<file path="src/rtl/glyph_streamer.sv">
// glyph_streamer: queues ASCII bytes, fetches 5x7 glyphs from char_rom
// and streams their 35 pixels over a valid/ready link.
module glyph_streamer #(
  parameter int         DEPTH      = 4,
  parameter int         SERPENTINE = 0,
  parameter logic [6:0] SUBST      = 7'h3F
) (
  input  logic                   clk,
  input  logic                   rst_n,
  input  logic [7:0]             char_data,
  input  logic                   char_valid,
  output logic                   char_ready,
  input  logic                   abort,
  output logic [6:0]             rom_addr,
  input  logic [34:0]            rom_data,
  output logic                   pix_valid,
  input  logic                   pix_ready,
  output logic                   pix_on,
  output logic [2:0]             pix_row,
  output logic [2:0]             pix_col,
  output logic                   pix_last,
  output logic                   busy,
  output logic [$clog2(DEPTH):0] fifo_level
);

  localparam int AW = $clog2(DEPTH);
  localparam int LW = AW + 1;

  typedef enum logic [1:0] {
    IDLE,
    FETCH,
    STREAM
  } state_t;

  state_t        state;
  state_t        state_nx;
  logic [7:0]    mem [DEPTH];
  logic [AW-1:0] wr_ptr;
  logic [AW-1:0] rd_ptr;
  logic [AW-1:0] rd_nx;
  logic [LW-1:0] level;
  logic [LW-1:0] level_pop;
  logic [LW-1:0] level_nx;
  logic          push;
  logic          pop;
  logic [7:0]    head_nx;
  logic [34:0]   glyph;
  logic [2:0]    row;
  logic [2:0]    col;
  logic [2:0]    pcol;
  logic [5:0]    pidx;
  logic          take;
  logic          at_end;

  function automatic logic [6:0] map_addr(input logic [7:0] b);
    return (!b[7] && (b[6] || b[5])) ? b[6:0] : SUBST;
  endfunction

  assign char_ready = level != LW'(DEPTH);
  assign push       = char_valid && char_ready && !abort;
  assign pop        = (state == FETCH) && !abort;
  assign rd_nx      = rd_ptr + AW'(pop);
  assign level_pop  = level - LW'(pop);
  assign level_nx   = level_pop + LW'(push);

  // An empty FIFO receiving a byte exposes that byte as the new head
  assign head_nx = (push && level_pop == '0) ? char_data : mem[rd_nx];

  always_ff @(posedge clk) begin
    if (push) mem[wr_ptr] <= char_data;
  end

  always_ff @(posedge clk or negedge rst_n) begin
    if (!rst_n) begin
      wr_ptr   <= '0;
      rd_ptr   <= '0;
      level    <= '0;
      rom_addr <= SUBST;
    end else if (abort) begin
      wr_ptr   <= '0;
      rd_ptr   <= '0;
      level    <= '0;
      rom_addr <= SUBST;
    end else begin
      if (push) wr_ptr <= wr_ptr + AW'(1);
      rd_ptr <= rd_nx;
      level  <= level_nx;
      if (level_nx != '0) rom_addr <= map_addr(head_nx);
    end
  end

  assign take   = (state == STREAM) && pix_ready;
  assign at_end = (row == 3'd6) && (col == 3'd4);

  always_comb begin
    state_nx = state;
    unique case (state)
      IDLE:    if (level != '0) state_nx = FETCH;
      FETCH:   state_nx = STREAM;
      STREAM:  if (take && at_end)
                 state_nx = (level != '0) ? FETCH : IDLE;
      default: state_nx = IDLE;
    endcase
    if (abort) state_nx = IDLE;
  end

  always_ff @(posedge clk or negedge rst_n) begin
    if (!rst_n) begin
      state <= IDLE;
      glyph <= '0;
      row   <= '0;
      col   <= '0;
    end else begin
      state <= state_nx;
      if (abort) begin
        row <= '0;
        col <= '0;
      end else if (state == FETCH) begin
        glyph <= rom_data;
        row   <= '0;
        col   <= '0;
      end else if (take) begin
        if (col == 3'd4) begin
          col <= '0;
          row <= at_end ? 3'd0 : row + 3'd1;
        end else begin
          col <= col + 3'd1;
        end
      end
    end
  end

  // Zig-zag wiring reads odd rows mirrored; reported col stays in emit order
  assign pcol = (SERPENTINE != 0 && row[0]) ? 3'd4 - col : col;
  assign pidx = 6'd34 - (6'(row) * 6'd5 + 6'(pcol));

  assign pix_valid  = state == STREAM;
  assign pix_on     = pix_valid && glyph[pidx];
  assign pix_last   = pix_valid && at_end;
  assign pix_row    = row;
  assign pix_col    = col;
  assign busy       = (level != '0) || (state != IDLE);
  assign fifo_level = level;

endmodule

</file>
<file path="config.mk">
export PLATFORM = ihp-sg13g2
export DESIGN_NAME = glyph_streamer
export DESIGN_NICKNAME = d
export VERILOG_FILES = /design/src/rtl/glyph_streamer.sv
export SDC_FILE = /design/constraint.sdc
export NUM_CORES = 1
export LEC_CHECK = 0
export ABC_AREA = 1
export BUFFER_PORTS_ARGS = -buffer_cell sg13g2_buf_1
export CAP_MARGIN = 20
export CORE_UTILIZATION = 26
export DETAILED_ROUTE_END_ITERATION = 8
export PLACE_DENSITY = 0.53
export RECOVER_POWER = 100
export SLEW_MARGIN = 20
export SYNTH_ARGS = -nofsm -noshare
export SYNTH_HDL_FRONTEND = slang
export SYNTH_SLANG_ARGS = --single-unit
</file>
<file path="constraint.sdc">
create_clock -name clk -period 1.3 [get_ports clk]
set_input_delay 0 -clock clk [delete_from_list [all_inputs] [get_ports clk]]
set_output_delay 0 -clock clk [all_outputs]
set_load 0.01 [all_outputs]
</file>
# After elaboration in Yosys (flattened, before gate mapping)
# Memory sizes are Yosys's and may differ from the RTL's.
# Index checks and enable logic that the tools add are counted.
# totals
out_inout_bits	21
ram_bits	32
memories	1
inputBits	48
wordCells	79
latch_bits	0
romBits	0
regBits	57
# mem_list
name	words	word_bits	read_ports	rd_clocked_by_memory_dff	write_ports	line_no	rtl
mem	4	8	1	0	1	37	logic [7:0] mem [DEPTH];
# op_classes
n_bitwise	1
n_reduce_logical	26
mux	26
order_cmp	1
add_sub_neg	8
mul	1
n_shift	0
n_div	0
eq_ne	7
# op_table
op	n
$mux 3	10
$mux 7	3
$mux 2	6
$reduce_bool 3->1	4
$logic_and 1x1->1	10
$mux 8	1
$lt 6x7->1 const B	1
$add 3x1->3 const B	2
$add 6x3->6	1
$bmux 1 s6	1
$eq 3x3->1 const B	2
$mul 3x3->6 const B	1
$ne 3x3->1 const B	2
$pmux 2 s3	1
$reduce_and 2->1	3
$reduce_bool 2->1	3
$sub 6x6->6 const A	1
$mux 1	4
$add 3x1->3	1
$logic_not 3->1	1
$ne 3x2->1 const B	1
$sub 3x1->3	1
$add 2x1->2	1
$add 2x1->2 const B	1
6 further kinds	8

# Longest topological paths before layout
# Gate-level depths: netlist (run 1).
# logic_depth
word_depth	11
depth_mapped	18
depth_no_buf	16

# Worst setup path before layout (run 1)
# No wires, ideal clock.
# synth_timing
kind	register to register
startpoint	register state[0]
endpoint	register rom_addr[5]
n_path_buf	1
t_arrival_ps	1212
setup_slack_ps	-42
t_required_ps	1170
setup_time_ps	130
synth_period_minus_slack_ps	1342
path_stages_with_launch	13
path_cell_list	dfrbpq_1 -> inv_1 -> nor3_2 -> buf_8 -> xnor2_1 -> nor2_2 -> nor2b_1 -> xnor2_1 -> nand2_2 -> nand2_2 -> nor3_1 -> nand2_1 -> o21ai_1
# synth_via
elab_chain_len	11
word_cells_on_any_way	17
classes_between	add/sub: 3; eq/ne: 1; mux: 4; reduce/logical: 8; memory: 1
# synth_lines
item	line_no	rtl
from (decl)	35	state_t state;
from (signal assigned)	114	state <= state_nx;
$eq 2x1->1 (*)	61	assign pop = (state == FETCH) && !abort;
$logic_and 1x1->1 (*)	61	
$sub 3x1->3	63	assign level_pop = level - LW'(pop);
$logic_not 3->1	67	assign head_nx = (push && level_pop == '0) ? char_data : mem[rd_nx];
$logic_and 1x1->1	67	
$mux 8	67	
$logic_not 1->1 or $logic_or 1x1->1 (tied branches)	56	return (!b[7] && (b[6] || b[5])) ? b[6:0] : SUBST;
$logic_and 1x1->1	56	
$mux 7	56	
$mux 7	88	if (level_nx != '0) rom_addr <= map_addr(head_nx);
$mux 7	79	end else if (abort) begin
to (signal assigned)	88	
to (decl)	14	output logic [6:0] rom_addr,
# Every way passes the cells marked *; elsewhere a longest branch is shown, timed or not. The select of a mux whose other input is x is not followed.
# A chain may end at the register's enable or synchronous reset.

# Worst setup path in the final report (run 1)
# layout_timing
startpoint	register col[0] (netlist: pix_col[0])
endpoint	output port pix_on
# layout_via
elab_chain_len	5
# layout_lines
item	line_no	rtl
from (decl)	49	logic [2:0] col;
from (signal assigned)	127	col <= col + 3'd1;
$add 6x3->6	135	assign pidx = 6'd34 - (6'(row) * 6'd5 + 6'(pcol));
$sub 6x6->6	135	
$bmux 1 s6	138	assign pix_on = pix_valid && glyph[pidx];
$mux 1 (not written as such)	138	
$logic_and 1x1->1	138	
to (decl)	18	output logic pix_on,
# Every way passes these cells. The select of a mux whose other input is x is not followed.

==> results of run 1 <==
[what timing repair did]
item	4_1_cts	5_1_grt
setup buffers	14	10
gates resized for setup	30	36
endpoints found under the hold margin	69	0
hold buffers	45	0
setup endpoints to repair	21	54
pin swaps	13	22
cloned	0	0
[cell families after synthesis]
group / after synthesis / synth area share (%)
other: 1 / 0.08466
buffers and inverters: 94 / 8.000
AO/OA/AOI/OAI: 105 / 11.20
AND/OR/NAND/NOR: 255 / 23.89
flip-flops: 89 / 50.86
multiplexers: 17 / 3.598
XOR/XNOR: 14 / 2.370
[layout make-up]
class	count	area share, %
tie	32	1.947
timing repair buffer	247	20.53
inverter	69	3.255
multi-input combinational	391	30.57
sequential	89	36.61
clock buffer	25	6.768
clock inverter	7	0.3194
[critical path, stage by stage, from the launching register on]
cell and delay (ns):
dfrbpq_2 0.19, inv_1 0.05, nand2_2 0.07, nor2_2 0.09, nor2_2 0.04, xnor2_1 0.18, nor2_2 0.17, nand2_1 0.08
o21ai_1 0.07, nand2_1 0.08, nand2b_1 0.05, nand2_2 0.05, nand2_2 0.03, nand2_2 0.06, nor2_2 0.06, buf_2 0.09
[layer usage]
layer / track usage (%) / vias to the layer above
Metal1: - / 2443
Metal2: 12.83 / 1886
Metal5: 0 / -
Metal3: 8.601 / 36
Metal4: 0 / 0
[sequential cells by signal, summed over array words and instances, names as in the netlist, 3 cells and up]
| name | count |
|---|---|
| fifo_level | 3 |
| glyph | 35 |
| mem | 32 |
| pix_col | 3 |
| pix_row | 3 |
| rom_addr | 7 |
[layout by cell type, fill, tap and decap left out, types with 22 or more instances in the layout]
cell and count:
inv_1 71, dfrbpq_1 85, buf_1 174, o21ai_1 81, nand2_1 120, dlygate4sd3_1 45
nand3_1 43, tiehi 32, nand2_2 22
[metrics by stage]
step                      hold slack, ns  cell area [sq um]  worst slack (ns)
after floorplan                  0.09701               8805          -0.02822
after global placement            0.1632               9943           -0.2178
after detailed placement          0.1707               9943           -0.2096
after CTS                        0.06121              11710           -0.3946
after global routing             0.08442              11930           -0.5313
final                            0.07117              11930           -0.3747
[power by group through the flow]
stage | clock network (mW) | registers (mW) | logic, mW
floorplan | 0 | 5.58 | 3.30
global placement | 0 | 5.68 | 4.85
global route | 3.01 | 5.75 | 6.06
finish | 2.83 | 5.65 | 5.40
CTS | 2.89 | 5.67 | 5.15
detailed placement | 0 | 5.69 | 4.84
[how the worst min path moves through the flow]
stage,startpoint,endpoint,slack (ns),cells after the start
after floorplan,rst_n,fifo_level[0]$_DFF_PN0_,0.1,0
after detailed placement,rom_data[15],glyph[15]$_DFFE_PN0P_,0.17,3
final,abort,rd_ptr[1]$_DFF_PN0_,0.07,3
after global routing,abort,rd_ptr[0]$_DFF_PN0_,0.08,3
after global placement,rom_data[15],glyph[15]$_DFFE_PN0P_,0.16,3
after CTS,abort,rd_ptr[1]$_DFF_PN0_,0.06,3
==> flow_metrics.env, run 1 <==
export IMPL_status="finished, violations left"
export IMPL_failed_checks="max-fanout violations, negative setup slack"
export IMPL_finalHoldViolations=0
export IMPL_drt_iter0_drc=161
export IMPL_synth_top_area_cell="dfrbpq_1"
export IMPL_detail_route_drc_violations=0
export IMPL_die_y_um=216.6
export IMPL_p_per_area_nw_per_um2=1164
export IMPL_syn_avg_cell_area_sq_um=14.91
export IMPL_dp_cells=761
export IMPL_synth_cell_types=27
export IMPL_synth_commonest_cells="nand2_1, dfrbpq_1, o21ai_1"
export IMPL_wl_metal4_um=194
export IMPL_area_delta_synth_final_pct=39.15
export IMPL_start_util_pct=26.67
export IMPL_cts_tree="built"
export IMPL_place_hpwl_mm=14.14
export IMPL_highest_layer="Metal4"
export IMPL_hold_path_class="in2reg"
export IMPL_clk_pin_slew_ns=0.03
export IMPL_viasPerCell=5.076
export IMPL_synth_ff_type="dfrbpq_1"
export IMPL_clkSinkCount=89
export IMPL_globalplace_congestion=0.4819
export IMPL_synth_area_leaders="dfrbpq_1, nand2_1, o21ai_1"
export IMPL_grt_use_total_pct=5.250
export IMPL_antenna_found_initial=0
export IMPL_cap_violations=0
export IMPL_end_kind="primary output"
export IMPL_grt_max_degree=17
export IMPL_fin_tns_setup_ns=-1.197
export IMPL_worstMarginPinSlew_ns=0.2353
export IMPL_synthDominantCellAreaShare_pct=50.86
export IMPL_cts_root_buf="buf_8"
export IMPL_clk_latency_ns=0.31
export IMPL_core_sq_um=32150
export IMPL_slew_headroom_pct=90.62
export IMPL_rows=47
export IMPL_dr_pass1_iters=4
export IMPL_synth_most_common_cell="nand2_1"
export IMPL_grt_pass1_wl_mm=28.40
export IMPL_cts_made_buffers=17
export IMPL_sequentialPowerShare_pct=40.7
export IMPL_r2r_cells=14
export IMPL_ys_seq_elements=89
export IMPL_p_leak_nw=1330
export IMPL_seq_area_sq_um=4367
export IMPL_cp_start_kind="flop"
export IMPL_ys_seq_area_share_pct=50.86
export IMPL_fillers=2108
export IMPL_ir_drop_mv=22.84
export IMPL_clock_power_share_pct=20.4
export IMPL_setup_ws_ns=-0.3747
export IMPL_taps=0
export IMPL_fin_skew_ns=0.01272
export IMPL_wl_metal3_mm=7.990
export IMPL_r2r_start="state[0]$_DFFE_PN0P_"
export IMPL_swShare_pct=30.00
export IMPL_antennaDiodeCount=0
export IMPL_die_area_sq_um=46910
export IMPL_ioPinCount=69
export IMPL_rrSetupSlack_ns=-0.13
export IMPL_multi_input_area_sq_um=3647
export IMPL_first_global_vias=4602
export IMPL_p_int_mw=9.717
export IMPL_drv_fanout=1
export IMPL_path_class="reg2out"
export IMPL_period_share_pct=128.8
export IMPL_yosys_warnings=1
export IMPL_p_comb_share_pct=38.9
export IMPL_cp_required_ns=1.30
export IMPL_wl_mm=18.09
export IMPL_finalPower_mw=13.88
export IMPL_syn_area_sq_um=8573
export IMPL_fin_nets=895
export IMPL_wl_metal2_mm=9.903
export IMPL_routedWlPerCell_um=21.03
export IMPL_rsz0062_at_grt="true"
export IMPL_cts_max_level=4
export IMPL_cp_max_fo=5
export IMPL_worstSetupEndpoint="pix_on"
export IMPL_fin_util_pct=37.11
export IMPL_r2r_end="rom_addr[1]$_DFFE_PN1P_"
export IMPL_vias=4365
export IMPL_arrival_ns=1.67
export IMPL_report_final_slew_viol_count=0
export IMPL_port_buffers=68
export IMPL_p_sw_mw=4.166
export IMPL_finalSetupViolations=8
export IMPL_max_freq_mhz=597.1
export IMPL_final_antenna_net_count=0
export IMPL_startpoint="pix_col[0]$_DFFE_PN0P_"
export IMPL_grt_overflow=0
export IMPL_timing_final_crit_period_ns=1.675
export IMPL_clock_path_buffers=2
export IMPL_netlist_instances=575
export IMPL_drive_above_1_share_pct=11.86
export IMPL_stdcell_count=860
export IMPL_die_x_um=216.6
No activity file was read; power rests on OpenSTA's default activity.
==> run 2: changes to the inputs <==
==> constraint.sdc (replaced) <==
create_clock -name clk -period 1.3 [get_ports clk]
set_input_delay 0.325 -clock clk [delete_from_list [all_inputs] [get_ports clk]]
set_output_delay 0.325 -clock clk [all_outputs]
set_load 0.01 [all_outputs]
==> run 2 against run 1 <==
The flow still finishes with violations (max-fanout violations, negative setup slack). Sequential cell count is the same. First-iteration DRC count grew 3.7%. Die area is the same. Global-route usage grew 0.15 points. Fmax shrank 16%. Sequential power is essentially flat. Register-to-register slack lost 0.21 ns. Count of clock-buffer cells in the layout is the same. Sequential share of layout area grew 0.83 points. Setup slack lost 0.32 ns. Non-clock buffer count shrank 22. Via count shrank 1.5%. Critical path type unchanged. Critical endpoint unchanged.
==> flow_metrics.env, run 2 (synthesized netlist as in run 1, its figures left out) <==
export IMPL_finalHoldViolations=0
export IMPL_final_antenna_net_count=0
export IMPL_r2r_cells=15
export IMPL_slew_headroom_pct=88.75
export IMPL_end_kind="primary output"
export IMPL_wl_metal2_mm=10.07
export IMPL_setup_ws_ns=-0.6992
export IMPL_fin_tns_setup_ns=-5.300
export IMPL_port_buffers=68
export IMPL_largest_register="glyph"
export IMPL_clk_latency_ns=0.30
export IMPL_largest_reg_flops=35
export IMPL_cp_required_ns=0.98
export IMPL_timing_final_crit_period_ns=1.999
export IMPL_drt_iter0_drc=167
export IMPL_wl_metal3_mm=8.214
export IMPL_cts_max_level=4
export IMPL_final_cell_mix="buf_1, nand2_1, dfrbpq_1"
export IMPL_cap_violations=0
export IMPL_vias=4299
export IMPL_wl_mm=18.47
export IMPL_dr_pass1_iters=4
export IMPL_viasPerCell=5.130
export IMPL_area_delta_synth_final_pct=36.25
export IMPL_ioPinCount=69
export IMPL_period_share_pct=153.8
export IMPL_ir_drop_mv=15.76
export IMPL_dp_cells=779
export IMPL_p_leak_nw=1335
export IMPL_antenna_found_initial=0
export IMPL_top_regs="glyph: 35 flops, mem: 32 flops, rom_addr: 7 flops"
export IMPL_max_freq_mhz=500.2
export IMPL_globalplace_congestion=0.4854
export IMPL_taps=0
export IMPL_pre_cts_ws_ns=-0.4236
export IMPL_cp_max_fo=8
export IMPL_grt_use_total_pct=5.399
export IMPL_cts_made_buffers=17
export IMPL_routedWlPerCell_um=22.04
export IMPL_report_final_slew_viol_count=0
export IMPL_fin_skew_ns=0.004922
export IMPL_failed_checks="max-fanout violations, negative setup slack"
export IMPL_first_global_vias=4561
export IMPL_status="finished, violations left"
export IMPL_worstMarginPinSlew_ns=0.2821
export IMPL_rrSetupSlack_ns=-0.34
export IMPL_grt_overflow=0
export IMPL_cts_tree="built"
export IMPL_place_hpwl_mm=14.27
export IMPL_detail_route_drc_violations=0
export IMPL_drive_above_1_share_pct=18.26
export IMPL_start_util_pct=26.67
export IMPL_fin_nets=873
export IMPL_rows=47
export IMPL_antennaDiodeCount=0
export IMPL_die_x_um=216.6
export IMPL_holdWs_ns=0.1846
export IMPL_min_path_cells=3
export IMPL_drv_fanout=1
export IMPL_core_sq_um=32150
export IMPL_die_y_um=216.6
export IMPL_grt_pass1_wl_mm=29.02
export IMPL_fin_util_pct=36.33
export IMPL_clk_pin_slew_ns=0.03
export IMPL_p_per_area_nw_per_um2=1268
export IMPL_stdcell_count=838
export IMPL_wl_metal4_um=170
export IMPL_finalSetupViolations=41
export IMPL_fillers=2141
export IMPL_arrival_ns=1.67
export IMPL_cts_root_buf="buf_8"
export IMPL_path_class="reg2out"
export IMPL_cp_start_kind="flop"
export IMPL_final_common_cell="buf_1"
export IMPL_hold_path_class="in2reg"
export IMPL_clock_path_buffers=2
export IMPL_clkSinkCount=89
export IMPL_die_area_sq_um=46910
export IMPL_grt_max_degree=17
export IMPL_rsz0062_at_grt="true"
## run 2: cell types whose count changed in the layout (fill, tap and decap cells not counted), sizes merged
cell / change
buf: +23
dlygate4sd3: -45
## run 2: through the flow
stage	power [mW]	cell area [sq um]
after floorplan	8.929	8858
after global placement	10.85	10210
after detailed placement	10.86	10220
after CTS	14.26	11360
after global routing	15.82	11680
final	14.81	11680
## run 2: cell type report
cell class              instances  area [sq um]  area share (%)
flip-flops and latches         89          4373           37.43
clock inverters                 7         38.10          0.3262
tie cells                      32         232.2           1.988
repair buffers                225          2065           17.68
clock buffers                  25         807.4           6.912
multi-input cells             391          3765           32.23
inverters                      69         401.0           3.433
## run 2: path summary, 6_finish.rpt
kind,startpoint,to
worst max register to register,state[0]$_DFFE_PN0P_,rom_addr[3]$_DFFE_PN1P_
worst max-delay path,pix_row[0]$_DFFE_PN0P_,pix_on
max in group asynchronous,rst_n,glyph[6]$_DFFE_PN0P_
worst min-delay path,rom_data[16],glyph[16]$_DFFE_PN0P_
min in group asynchronous,rst_n,glyph[21]$_DFFE_PN0P_
worst min register to register,mem[1][1]$_DFFE_PP_,mem[1][1]$_DFFE_PP_
## run 2: what timing repair did
item / 4_1_cts / 5_1_grt
hold buffers: 0 / 0
setup buffers: 16 / 19
endpoints found under the setup margin: 24 / 53
resized for setup: 49 / 61
pin swaps: 30 / 39
## run 2: critical path, stage by stage, from the launching register on
cell and delay, ns:
dfrbpq_2 0.23, xnor2_1 0.14, xnor2_1 0.16, nand2_1 0.08, nand2_2 0.10, buf_8 0.11
nand2b_1 0.04, nand3_1 0.08, nand2_1 0.06, nand2_1 0.06, nand2_2 0.05, nand2_2 0.05
nand2_2 0.03, nand2_2 0.05, nor2_2 0.05, buf_2 0.09
## run 2: routing by layer
layer | up-vias | GRT usage (%) | part of all wire [%]
Metal1 | 2402 | - | -
Metal2 | 1862 | 12.96 | 55
Metal3 | 33 | 9.027 | 44
Metal4 | 2 | 0 | 0.92
Metal5 | - | 0 | 0.076
## run 2: power breakdown
group | internal, mW | switching (mW)
Sequential | 5.30 | 0.385
Clock | 1.93 | 0.931
Combinational | 3.01 | 3.25
==> run 3: changes to the inputs <==
PLACE_DENSITY = 0.51   (was 0.53)
clock period = 2.2 ns   (was 1.3 ns; I/O delays follow)
==> run 3 against run 2 <==
The flow still finishes with violations (max-fanout violations, negative setup slack). Design area decreased by 11%. Core utilization decreased by 4.1 points. First-iteration DRC count decreased by 31%. Die area unchanged. Register-to-register slack improved by 0.70 ns. Via count decreased by 9.1%. Power decreased by 48%. Clock skew decreased by 0.00083 ns. Critical path depth unchanged. Combinational power decreased by 56%. Clock power decreased by 44%. Routed wire length decreased by 6.5%. Largest cell class unchanged.
==> flow_metrics.env, run 3 (synthesized netlist as in run 1, its figures left out) <==
export IMPL_antenna_found_initial=0
export IMPL_period_share_pct=101.5
export IMPL_end_kind="primary output"
export IMPL_holdBufCountCts=0
export IMPL_final_cell_mix="nand2_1, buf_1, dfrbpq_1"
export IMPL_grt_overflow=0
export IMPL_place_hpwl_mm=13.69
export IMPL_fin_nets=780
export IMPL_die_x_um=216.6
export IMPL_cts_tree="built"
export IMPL_wl_mm=17.27
export IMPL_startpoint="pix_row[0]$_DFFE_PN0P_"
export IMPL_detail_route_drc_violations=0
export IMPL_cts_made_buffers=17
export IMPL_cp_max_fo=8
export IMPL_crit_family="simple AND/OR/NAND/NOR gates"
export IMPL_cts_max_level=4
export IMPL_ioPinCount=69
export IMPL_dr_pass1_iters=4
export IMPL_max_freq_mhz=448.0
export IMPL_die_y_um=216.6
export IMPL_viasPerCell=5.301
export IMPL_largest_reg_flops=35
export IMPL_fin_skew_ns=0.004093
export IMPL_taps=0
export IMPL_first_global_vias=4150
export IMPL_cp_buffers_inverters=2
export IMPL_cp_slowest_cell="dfrbpq_2"
export IMPL_crit_chain="xnor2_1, xnor2_1, nand2_2, nand2_2, buf_8, nand2_1, nand3_1, nand2_1, nand2_1, nand2_1, nand2_1, nand2_2, nand2_2, nor2_2, buf_2"
export IMPL_final_common_cell="nand2_1"
export IMPL_area_delta_synth_final_pct=20.97
export IMPL_worstHoldStart="state[0]$_DFFE_PN0P_"
export IMPL_largest_register="glyph"
export IMPL_finalSetupViolations=1
export IMPL_slowest_delay_ns=0.22
export IMPL_holdWs_ns=0.2779
export IMPL_drv_fanout=1
export IMPL_dp_cells=702
export IMPL_grt_use_total_pct=5.056
export IMPL_cp_start_kind="flop"
export IMPL_rsz0062_at_grt="true"
export IMPL_core_sq_um=32150
export IMPL_cp_common_cell="nand2_1"
export IMPL_drive_above_1_share_pct=8.412
export IMPL_status="finished, violations left"
export IMPL_grt_pass1_wl_mm=26.88
export IMPL_antennaDiodeCount=0
export IMPL_clk_latency_ns=0.30
export IMPL_r2r_start="state[0]$_DFFE_PN0P_"
export IMPL_p_per_area_nw_per_um2=744.1
export IMPL_finalPower_mw=7.717
export IMPL_port_buffers=68
export IMPL_clk_pin_slew_ns=0.03
export IMPL_cts_root_buf="buf_8"
export IMPL_timing_final_crit_period_ns=2.232
export IMPL_globalplace_congestion=0.4961
export IMPL_worstMarginPinSlew_ns=0.3754
export IMPL_clock_path_buffers=2
export IMPL_hold_path_class="reg2reg"
export IMPL_start_util_pct=26.67
export IMPL_vias=3907
export IMPL_report_final_slew_viol_count=0
export IMPL_rows=47
export IMPL_failed_checks="max-fanout violations, negative setup slack"
export IMPL_grt_max_degree=17
export IMPL_drt_iter0_drc=116
export IMPL_finalHoldViolations=0
export IMPL_cap_violations=0
export IMPL_top_regs="glyph: 35 flops, mem: 32 flops, rom_addr: 7 flops"
export IMPL_ir_drop_mv=9.145
export IMPL_p_leak_nw=1400
export IMPL_setup_ws_ns=-0.03237
export IMPL_final_antenna_net_count=0
export IMPL_slew_headroom_pct=85.03
export IMPL_die_area_sq_um=46910
export IMPL_arrival_ns=1.68
export IMPL_clkSinkCount=89
export IMPL_path_class="reg2out"
export IMPL_stdcell_count=737
export IMPL_routedWlPerCell_um=23.44
export IMPL_cp_required_ns=1.65
## run 3: cell types whose count changed in the layout (fill, tap and decap cells not counted), sizes merged
cell  change
buf     -101
## run 3: worst reg2reg max path: stages, from the launching register on
cell      delay, ns
dfrbpq_1       0.19
inv_1          0.06
nor3_1         0.25
inv_1          0.11
nor2_1         0.09
xnor2_1        0.16
nand3_1        0.27
nand3_1        0.11
o21ai_1        0.08
nor3_1         0.19
nand2_1        0.13
o21ai_1        0.05
## run 3: layout make-up
| type | count | area [sq um] |
|---|---|---|
| clock inverter | 7 | 38.10 |
| tie | 32 | 232.2 |
| clock buffer | 17 | 749.3 |
| timing repair buffer | 132 | 1031 |
| multi-input combinational | 391 | 3565 |
| sequential | 89 | 4367 |
| fill | 2191 | 21780 |
| inverter | 69 | 388.3 |
## run 3: path summary, 6_finish.rpt
check,cells past startpoint,end,slack [ns]
max,15,pix_on,-0.03
min,1,state[0]$_DFFE_PN0P_,0.28
max reg2reg,11,rom_addr[5]$_DFFE_PN1P_,0.36
min reg2reg,1,state[0]$_DFFE_PN0P_,0.28
max in group asynchronous,3,wr_ptr[0]$_DFFE_PN0P_,1.00
min in group asynchronous,1,state[0]$_DFFE_PN0P_,0.62
## run 3: metal layers
metal | wire length [um] | up-vias | global-route usage, %
Metal1 | - | 2203 | -
Metal5 | 0 | - | 0
Metal2 | 9118 | 1686 | 12.05
Metal3 | 7974 | 18 | 8.522
Metal4 | 179 | 0 | 0
## run 3: repair_timing
action / in CTS / in global routing
pin swaps: 16 / 10
setup buffers: 7 / 4
endpoints found under the setup margin: 1 / 1
gates resized for setup: 27 / 6
## run 3: power breakdown
group | internal [mW] | total (mW) | switching [mW]
registers | 3.12 | 3.35 | 0.223
logic | 1.18 | 2.76 | 1.58
clock network | 1.10 | 1.61 | 0.510
total | 5.40 | 7.72 | 2.32
## run 3: per-stage QoR
stage	TNS, ns	utilization (%)	worst slack [ns]	cell area [sq um]
after floorplan	0	-	0.3748	8798
after global placement	0	29.26	0.06611	9408
after detailed placement	0	29.26	0.06476	9408
after CTS	-0.07721	32.15	-0.07721	10330
after global routing	-0.1951	32.26	-0.1951	10370
final	-0.03237	32.26	-0.03237	10370
